--- config.mk ---
export PLATFORM = ihp-sg13g2
export DESIGN_NAME = apb_requester_flat
export DESIGN_NICKNAME = d
export VERILOG_FILES = /design/src/rtl/apb_requester_if.sv /design/src/rtl/apb_requester.sv /design/src/flat_wrapper.sv
export SDC_FILE = /design/constraint.sdc
export NUM_CORES = 1
export LEC_CHECK = 0
export BUFFER_PORTS_ARGS = -buffer_cell sg13g2_buf_4
export CORE_MARGIN = 18
export CORE_UTILIZATION = 35
export DETAILED_ROUTE_END_ITERATION = 8
export PLACE_DENSITY = 0.61
export SYNTH_ARGS = -nofsm -noshare
export SYNTH_HDL_FRONTEND = slang
export SYNTH_SLANG_ARGS = --single-unit
--- constraint.sdc ---
create_clock -name pclk -period 0.8 [get_ports pclk]
set_input_delay 0.16 -clock pclk [delete_from_list [all_inputs] [get_ports pclk]]
set_output_delay 0.16 -clock pclk [all_outputs]
set_load 0.02 [all_outputs]
--- src/rtl/apb_requester_if.sv ---
// Bundles the command/response handshakes and the APB bus of apb_requester.
// Modport master is the requester's view and modport slave is the opposite side.
interface apb_requester_if #(
  parameter int unsigned ADDR_WIDTH = 16,
  parameter int unsigned DATA_WIDTH = 16
) ();

  logic                  cmd_valid;
  logic                  cmd_ready;
  logic                  cmd_write;
  logic [ADDR_WIDTH-1:0] cmd_addr;
  logic [DATA_WIDTH-1:0] cmd_wdata;

  logic                  rsp_valid;
  logic                  rsp_ready;
  logic [DATA_WIDTH-1:0] rsp_rdata;
  logic                  rsp_err;
  logic                  rsp_timeout;

  logic                  psel;
  logic                  penable;
  logic [ADDR_WIDTH-1:0] paddr;
  logic                  pwrite;
  logic [DATA_WIDTH-1:0] pwdata;
  logic [DATA_WIDTH-1:0] prdata;
  logic                  pready;
  logic                  pslverr;

  modport master (
    input  cmd_valid, cmd_write, cmd_addr, cmd_wdata, rsp_ready, prdata, pready, pslverr,
    output cmd_ready, rsp_valid, rsp_rdata, rsp_err, rsp_timeout,
    output psel, penable, paddr, pwrite, pwdata
  );

  modport slave (
    output cmd_valid, cmd_write, cmd_addr, cmd_wdata, rsp_ready, prdata, pready, pslverr,
    input  cmd_ready, rsp_valid, rsp_rdata, rsp_err, rsp_timeout,
    input  psel, penable, paddr, pwrite, pwdata
  );

endinterface

--- src/rtl/apb_requester.sv ---
// APB requester: one command at a time, sequenced IDLE -> SETUP -> ACCESS -> RESP.
// Define APB_TIMEOUT_EN to abort ACCESS after TIMEOUT_CYCLES cycles with pready low.
module apb_requester #(
  parameter int unsigned ADDR_WIDTH     = 16,
  parameter int unsigned DATA_WIDTH     = 16,
  parameter int unsigned TIMEOUT_CYCLES = 256
) (
  input logic             pclk,
  input logic             presetn,
  apb_requester_if.master bus
);

  if (TIMEOUT_CYCLES < 1 || TIMEOUT_CYCLES > 65535) begin : g_bad_timeout
    $error("TIMEOUT_CYCLES must be in 1..65535");
  end

  typedef enum logic [1:0] {StIdle, StSetup, StAccess, StResp} state_e;

  state_e state_q, state_d;

  logic                  cmd_ready_q, cmd_ready_d;
  logic                  rsp_valid_q, rsp_valid_d;
  logic [DATA_WIDTH-1:0] rsp_rdata_q, rsp_rdata_d;
  logic                  rsp_err_q, rsp_err_d;
  logic                  rsp_timeout_q, rsp_timeout_d;
  logic                  psel_q, psel_d;
  logic                  penable_q, penable_d;
  logic [ADDR_WIDTH-1:0] paddr_q, paddr_d;
  logic                  pwrite_q, pwrite_d;
  logic [DATA_WIDTH-1:0] pwdata_q, pwdata_d;

  logic accept;
  logic timeout_hit;

  assign accept = bus.cmd_valid & cmd_ready_q;

`ifdef APB_TIMEOUT_EN
  localparam logic [15:0] WaitLast = 16'(TIMEOUT_CYCLES - 1);

  logic [15:0] wait_q, wait_d;

  always_comb begin
    wait_d = wait_q;
    if (state_q == StSetup) begin
      wait_d = '0;
    end else if (state_q == StAccess && !bus.pready) begin
      wait_d = wait_q + 16'd1;
    end
  end

  always_ff @(posedge pclk or negedge presetn) begin
    if (!presetn) begin
      wait_q <= '0;
    end else begin
      wait_q <= wait_d;
    end
  end

  // The edge that would make the count reach the limit aborts; pready wins on that edge.
  assign timeout_hit = (state_q == StAccess) && !bus.pready && (wait_q == WaitLast);
`else
  assign timeout_hit = 1'b0;
`endif

  always_ff @(posedge pclk or negedge presetn) begin
    if (!presetn) begin
      state_q       <= StIdle;
      cmd_ready_q   <= 1'b0;
      rsp_valid_q   <= 1'b0;
      rsp_rdata_q   <= '0;
      rsp_err_q     <= 1'b0;
      rsp_timeout_q <= 1'b0;
      psel_q        <= 1'b0;
      penable_q     <= 1'b0;
      paddr_q       <= '0;
      pwrite_q      <= 1'b0;
      pwdata_q      <= '0;
    end else begin
      state_q       <= state_d;
      cmd_ready_q   <= cmd_ready_d;
      rsp_valid_q   <= rsp_valid_d;
      rsp_rdata_q   <= rsp_rdata_d;
      rsp_err_q     <= rsp_err_d;
      rsp_timeout_q <= rsp_timeout_d;
      psel_q        <= psel_d;
      penable_q     <= penable_d;
      paddr_q       <= paddr_d;
      pwrite_q      <= pwrite_d;
      pwdata_q      <= pwdata_d;
    end
  end

  always_comb begin
    state_d = state_q;
    unique case (state_q)
      StIdle:   if (accept) state_d = StSetup;
      StSetup:  state_d = StAccess;
      StAccess: if (bus.pready || timeout_hit) state_d = StResp;
      StResp:   if (bus.rsp_ready) state_d = StIdle;
      default:  state_d = StIdle;
    endcase
  end

  always_comb begin
    rsp_valid_d   = rsp_valid_q;
    rsp_rdata_d   = rsp_rdata_q;
    rsp_err_d     = rsp_err_q;
    rsp_timeout_d = rsp_timeout_q;
    psel_d        = psel_q;
    penable_d     = penable_q;
    paddr_d       = paddr_q;
    pwrite_d      = pwrite_q;
    pwdata_d      = pwdata_q;
    cmd_ready_d   = (state_d == StIdle);

    unique case (state_q)
      StIdle: begin
        if (accept) begin
          paddr_d   = bus.cmd_addr;
          pwrite_d  = bus.cmd_write;
          pwdata_d  = bus.cmd_wdata;
          psel_d    = 1'b1;
          penable_d = 1'b0;
        end
      end
      StSetup: begin
        penable_d = 1'b1;
      end
      StAccess: begin
        if (bus.pready) begin
          psel_d        = 1'b0;
          penable_d     = 1'b0;
          rsp_valid_d   = 1'b1;
          rsp_rdata_d   = pwrite_q ? '0 : bus.prdata;
          rsp_err_d     = bus.pslverr;
          rsp_timeout_d = 1'b0;
        end else if (timeout_hit) begin
          psel_d        = 1'b0;
          penable_d     = 1'b0;
          rsp_valid_d   = 1'b1;
          rsp_rdata_d   = '0;
          rsp_err_d     = 1'b1;
          rsp_timeout_d = 1'b1;
        end
      end
      StResp: begin
        if (bus.rsp_ready) rsp_valid_d = 1'b0;
      end
      default: ;
    endcase
  end

  assign bus.cmd_ready   = cmd_ready_q;
  assign bus.rsp_valid   = rsp_valid_q;
  assign bus.rsp_rdata   = rsp_rdata_q;
  assign bus.rsp_err     = rsp_err_q;
  assign bus.rsp_timeout = rsp_timeout_q;
  assign bus.psel        = psel_q;
  assign bus.penable     = penable_q;
  assign bus.paddr       = paddr_q;
  assign bus.pwrite      = pwrite_q;
  assign bus.pwdata      = pwdata_q;

endmodule
--- src/flat_wrapper.sv ---
// flat-port wrapper written by rule: the top's interface ports become plain ports
module apb_requester_flat 
#(
  parameter int unsigned ADDR_WIDTH     = 16,
  parameter int unsigned DATA_WIDTH     = 16,
  parameter int unsigned TIMEOUT_CYCLES = 256
)
  (pclk, presetn, bus_cmd_valid, bus_cmd_write, bus_cmd_addr, bus_cmd_wdata, bus_rsp_ready, bus_prdata, bus_pready, bus_pslverr, bus_cmd_ready, bus_rsp_valid, bus_rsp_rdata, bus_rsp_err, bus_rsp_timeout, bus_psel, bus_penable, bus_paddr, bus_pwrite, bus_pwdata);
  apb_requester_if #(.ADDR_WIDTH(ADDR_WIDTH), .DATA_WIDTH(DATA_WIDTH)) bus_i ();
  input logic pclk;
  input logic presetn;
  input wire logic [$bits(bus_i.cmd_valid)-1:0] bus_cmd_valid;
  input wire logic [$bits(bus_i.cmd_write)-1:0] bus_cmd_write;
  input wire logic [$bits(bus_i.cmd_addr)-1:0] bus_cmd_addr;
  input wire logic [$bits(bus_i.cmd_wdata)-1:0] bus_cmd_wdata;
  input wire logic [$bits(bus_i.rsp_ready)-1:0] bus_rsp_ready;
  input wire logic [$bits(bus_i.prdata)-1:0] bus_prdata;
  input wire logic [$bits(bus_i.pready)-1:0] bus_pready;
  input wire logic [$bits(bus_i.pslverr)-1:0] bus_pslverr;
  output wire logic [$bits(bus_i.cmd_ready)-1:0] bus_cmd_ready;
  output wire logic [$bits(bus_i.rsp_valid)-1:0] bus_rsp_valid;
  output wire logic [$bits(bus_i.rsp_rdata)-1:0] bus_rsp_rdata;
  output wire logic [$bits(bus_i.rsp_err)-1:0] bus_rsp_err;
  output wire logic [$bits(bus_i.rsp_timeout)-1:0] bus_rsp_timeout;
  output wire logic [$bits(bus_i.psel)-1:0] bus_psel;
  output wire logic [$bits(bus_i.penable)-1:0] bus_penable;
  output wire logic [$bits(bus_i.paddr)-1:0] bus_paddr;
  output wire logic [$bits(bus_i.pwrite)-1:0] bus_pwrite;
  output wire logic [$bits(bus_i.pwdata)-1:0] bus_pwdata;
  assign bus_i.cmd_valid = bus_cmd_valid;
  assign bus_i.cmd_write = bus_cmd_write;
  assign bus_i.cmd_addr = bus_cmd_addr;
  assign bus_i.cmd_wdata = bus_cmd_wdata;
  assign bus_i.rsp_ready = bus_rsp_ready;
  assign bus_i.prdata = bus_prdata;
  assign bus_i.pready = bus_pready;
  assign bus_i.pslverr = bus_pslverr;
  assign bus_cmd_ready = bus_i.cmd_ready;
  assign bus_rsp_valid = bus_i.rsp_valid;
  assign bus_rsp_rdata = bus_i.rsp_rdata;
  assign bus_rsp_err = bus_i.rsp_err;
  assign bus_rsp_timeout = bus_i.rsp_timeout;
  assign bus_psel = bus_i.psel;
  assign bus_penable = bus_i.penable;
  assign bus_paddr = bus_i.paddr;
  assign bus_pwrite = bus_i.pwrite;
  assign bus_pwdata = bus_i.pwdata;
  apb_requester #(.ADDR_WIDTH(ADDR_WIDTH), .DATA_WIDTH(DATA_WIDTH), .TIMEOUT_CYCLES(TIMEOUT_CYCLES)) u_core (.pclk(pclk), .presetn(presetn), .bus(bus_i));
endmodule
======== Word level (Yosys, flattened, before mapping) ========
Cells that the tools add are included.
word-level totals
  register bits after elaboration ......... 57
  bits in latches ......................... 0
  bits in writable memories ............... 0
  ROM bits ................................ 0
  bits of input ports ..................... 55
  output and inout port bits .............. 55
  word-level logic and storage cells ...... 43
  memories kept ........................... 0
cells by class
  $add $sub $neg .......................... 0
  multiply operators ...................... 0
  divide/modulo/power cells ............... 0
  order comparisons ....................... 0
  equality and inequality tests ........... 6
  shift-type cells ........................ 0
  multiplexer cells ....................... 15
  bitwise operators ....................... 1
  reduce and logical (&&, ||, !) cells .... 10
operators by type and width
  cell                count
  $mux 16             2
  $reduce_and 3->1    3
  $pmux 2 s4          1
  $mux 1              6
  $mux 2              3
  $eq 2x2->1 const B  2
  $logic_not 2->1     2
  $ne 2x2->1 const B  2
  $pmux 1 s2          2
  $reduce_and 2->1    2
  $reduce_bool 2->1   2
  $pmux 1 s3          1
  $reduce_bool 3->1   1
  $eq 2x1->1 const B  1
  $ne 2x1->1 const B  1
  $and 1x1->1         1

======== Longest topological paths before layout ========
  depth after elaboration ................. 4
  mapped depth ............................ 5
  gate-level depth less buffers ........... 3

======== Worst setup path after synthesis ========
OpenSTA, ideal clock, no wires.
  kind .................................... reg-to-reg
  from .................................... register u_core.cmd_ready_q (netlist: u_core.bus.cmd_ready)
  to ...................................... register u_core.pwrite_q (netlist: u_core.bus.pwrite)
  data arrival time ....................... 0.720 ns
  required time ........................... 0.681 ns
  path slack .............................. -0.039 ns
  cell stages (with the launch flop) ...... 6
  buffers on the path ..................... 2
  clock period less this slack ............ 0.839 ns
  cells stage by stage .................... dfrbpq_1 -> nand2_2 -> nand2b_2 -> buf_8 -> buf_16 -> mux2_1
on the way
  word-level cells in the longest chain between the ends .. 2
RTL lines
  item                               RTL line             RTL
  start, declared                    apb_requester.sv:21  logic cmd_ready_q, cmd_ready_d;
  start signal, assigned             apb_requester.sv:80  cmd_ready_q <= cmd_ready_d;
  $and 1x1->1                        apb_requester.sv:35  assign accept = bus.cmd_valid & cmd_ready_q;
  $reduce_and 2->1 (no source line)  -
  end signal, assigned               apb_requester.sv:88  pwrite_q <= pwrite_d;
  end, declared                      apb_requester.sv:29  logic pwrite_q, pwrite_d;
No other way between the ends.
A chain may end at the register's enable or synchronous reset.

======== Worst setup path after layout ========
  from .................................... register u_core.cmd_ready_q (netlist: u_core.bus.cmd_ready)
  to ...................................... register u_core.pwdata_q[7] (netlist: u_core.bus.pwdata[7])
on the way
  word-level cells in the longest chain between the ends .. 2
RTL lines
  item                               RTL line             RTL
  $and 1x1->1                        apb_requester.sv:35
  $reduce_and 2->1 (no source line)  -
  end signal, assigned               apb_requester.sv:89  pwdata_q <= pwdata_d;
  end, declared                      apb_requester.sv:30  logic [DATA_WIDTH-1:0] pwdata_q, pwdata_d;
No other way between the ends.

==> impl_metrics.tcl <==
set metrics [dict create \
    status "complete, but fails checks" \
    violations "negative setup slack" \
    internal_power_mw 8.47 \
    min-delay-start "bus_prdata[6]" \
    cts_sinks 56 \
    skew_ps 4.12 \
    clk_pin_slew_ps 50 \
    grt_first_pass_wirelength_um 12900 \
    clock_path_buffers 2 \
    vias_per_cell 5.09 \
    fin_setup_tns_ps -464 \
    clockRootBuffer "buf_4" \
    grt_pass1_vias 1815 \
    comb_power_share_pct 35.8 \
    crit_family "flip-flops" \
    track_usage_pct 5.60 \
    fp.dieH_um 146 \
    syn_area_um2 4200 \
    synth_top_area_share_pct 65.3 \
    instances_no_fill 323 \
    setup_viol 32 \
    cp_num_cells 5 \
    ff2ff_path_depth 5 \
    worstSetupEndpointType "register" \
    grt_max_degree 9 \
    p_total_mw 11.2 \
    final_cell_area_um2 6380 \
    insertion_delay_ps 230 \
    place.gp.congestion 0.525 \
    ant_nets 0 \
    irDropWorstVdd_uv 21800 \
    drc 0 \
    start_kind "register" \
    slew_headroom_pct 93.0 \
    design.die.area_um2 21200 \
    synth.largest_area_cell "dfrbpq_1" \
    overflow 0 \
    io_pins 110 \
    cts_buffers 9 \
    max_stage_delay_ps 200 \
    yosys.cell_count.top_type "dfrbpq_1" \
    setup.worst_path.class "reg2reg" \
    place_area_um2 5950 \
    cpMostUsedCell "buf_8" \
    ys_seq_elements 56 \
    drv_slew 0 \
    crit_start "u_core.bus.cmd_ready$_DFF_PN0_" \
    power_frac_clock_pct 9.7 \
    critical_path_peak_fanout 6 \
    place_inst 303 \
    n_antenna_cell 0 \
    dr.pass1.iters 4 \
    power.switching_mw 2.75 \
    synth_nets 228 \
    drt_iter0_markers 73 \
    wl_metal4_um 21 \
    die_x_um 146 \
    synth_seq_area_share_pct 65.3 \
    fmax_mhz 1210 \
    pre_cts_ws_ps -66.2 \
    tap_cells 0 \
    finalWirelength_um 8550 \
    power_frac_seq_pct 54.5 \
    switching_share_pct 24.5 \
    hp-class "in2reg" \
    period_needed_ps 830 \
    p_leak_nw 382 \
    synth_ff_type "dfrbpq_1" \
    fin_crit_sh_pct 104 \
    syn_inst 173 \
    syn_area_per_cell_um2 24.3 \
    cp.arrival_ps 940 \
    std_cell_rows 28 \
    rsz0062_at_grt "yes" \
    cts_tree "done" \
    min_path_cells 3 \
    synth_cell_types 19 \
    drv_fanout 0 \
    maxCapViolCount 0 \
    worst_slack_ps -29.5 \
    wl_metal3_um 3640 \
    worstMarginPinSlew_ps 175 \
    via_count 1645 \
    start_util_pct 36.4 \
    hold_viol 0 \
    nets 373 \
    worstPathBufferInverterCount 2 \
    hold_slack_ps 102 \
    antenna_found_initial 0 \
    worstPathCellList "nand2_2, nand2b_2, buf_8, buf_8, mux2_2" \
    yosys_warnings 1 \
    power.density_nw_per_um2 1760 \
    wl_metal2_um 4890 \
    drive_gt1_share_pct 48.3 \
    synth_common_cells "56 x dfrbpq_1, 29 x mux2_1, 22 x o21ai_1" \
    crit_slowest_cell "dfrbpq_2" \
    io_buffer_count 108 \
    htree_levels 3 \
    hold_buffers 0 \
    area_growth_pct 51.8 \
    timing.rr.start "u_core.bus.cmd_ready$_DFF_PN0_" \
    worstPathRequired_ps 910 \
    place_hpwl_um 7230 \
    coreArea_um2 11500 \
    drt-wirelength-per-cell_um 26.5 \
    post-route-util_pct 55.3 \
    ys_top_cells_by_area "dfrbpq_1 65%, mux2_1 13%, o21ai_1 4.7%" \
]
[cells by family (layout without fill, tap and decap cells)]
group | Yosys count | in the layout | share of synthesized area (%)
DFF | 56 | 56 | 65.3
and+or+nand+nor | 45 | 45 | 9.15
muxes | 34 | 34 | 14.9
AOI/OAI and AO/OA | 23 | 23 | 4.97
buffers and inverters | 14 | 164 | 5.53
other | 1 | 1 | 0.173
[layer usage]
layer | vias up | part of all wire, % | track usage (%)
Metal1 | 927 | - | -
Metal2 | 716 | 57 | 14.4
Metal3 | 2 | 43 | 8.67
Metal4 | 0 | 0.25 | 0
Metal5 | - | 0 | 0
[layout by cell type (no fill, tap or decap), drive strengths merged]
cell type,n
a21oi,1
buf,160
dfrbpq,56
inv,4
mux2,34
nand2,21
nand2b,17
nand3,4
nand3b,1
nor2,1
nor2b,1
o21ai,22
tielo,1
[tightest hold or removal path: stages]
cell and delay, ps:
buf_4 60, nand2b_1 40, o21ai_1 50
[repair_timing]
| action | 4_1_cts | 5_1_grt |
|---|---|---|
| setup buffers | 3 | 1 |
| setup endpoints to repair | 29 | 48 |
| gates resized for setup | 12 | 11 |
| pin swaps | 0 | 3 |
[flip-flops by register name, summed over array words and instances, names as in the netlist]
| signal | flops |
|---|---|
| u_core.bus.cmd_ready | 1 |
| u_core.bus.rsp_err | 1 |
| u_core.bus.pwdata | 16 |
| u_core.bus.paddr | 16 |
| u_core.bus.penable | 1 |
| u_core.bus.psel | 1 |
| u_core.bus.rsp_rdata | 16 |
| u_core.bus.rsp_valid | 1 |
| u_core.state_q | 2 |
| u_core.bus.pwrite | 1 |
[power groups by stage]
stage | clock, mW | combinational (mW) | sequential, mW
after floorplan | 0 | 1.16 | 6.79
final | 1.09 | 4.01 | 6.11
after detailed placement | 0 | 3.95 | 6.17
after global routing | 1.23 | 4.30 | 6.25
after CTS | 1.13 | 4.03 | 6.13
after global placement | 0 | 3.90 | 6.17
[final timing paths]
check / to / slack (ps)
setup / recovery: u_core.bus.pwdata[7]$_DFFE_PN0P_ / -30
hold / removal: u_core.bus.rsp_rdata[6]$_DFFE_PN0P_ / 100
setup reg to reg: u_core.bus.pwdata[7]$_DFFE_PN0P_ / -30
hold reg to reg: u_core.bus.rsp_rdata[7]$_DFFE_PN0P_ / 290
max in group asynchronous: u_core.bus.pwdata[11]$_DFFE_PN0P_ / 390
min in group asynchronous: u_core.bus.rsp_rdata[11]$_DFFE_PN0P_ / 150
[cell type report]
| cell class | count | area [um2] |
|---|---|---|
| flip-flops and latches | 56 | 2750 |
| fillers | 621 | 5150 |
| multi-input cells | 102 | 1220 |
| inverters | 4 | 21.8 |
| clock buffers | 16 | 181 |
| tie cells | 1 | 7.26 |
| repair buffers | 144 | 2200 |
(Power assumes the default switching activity.)
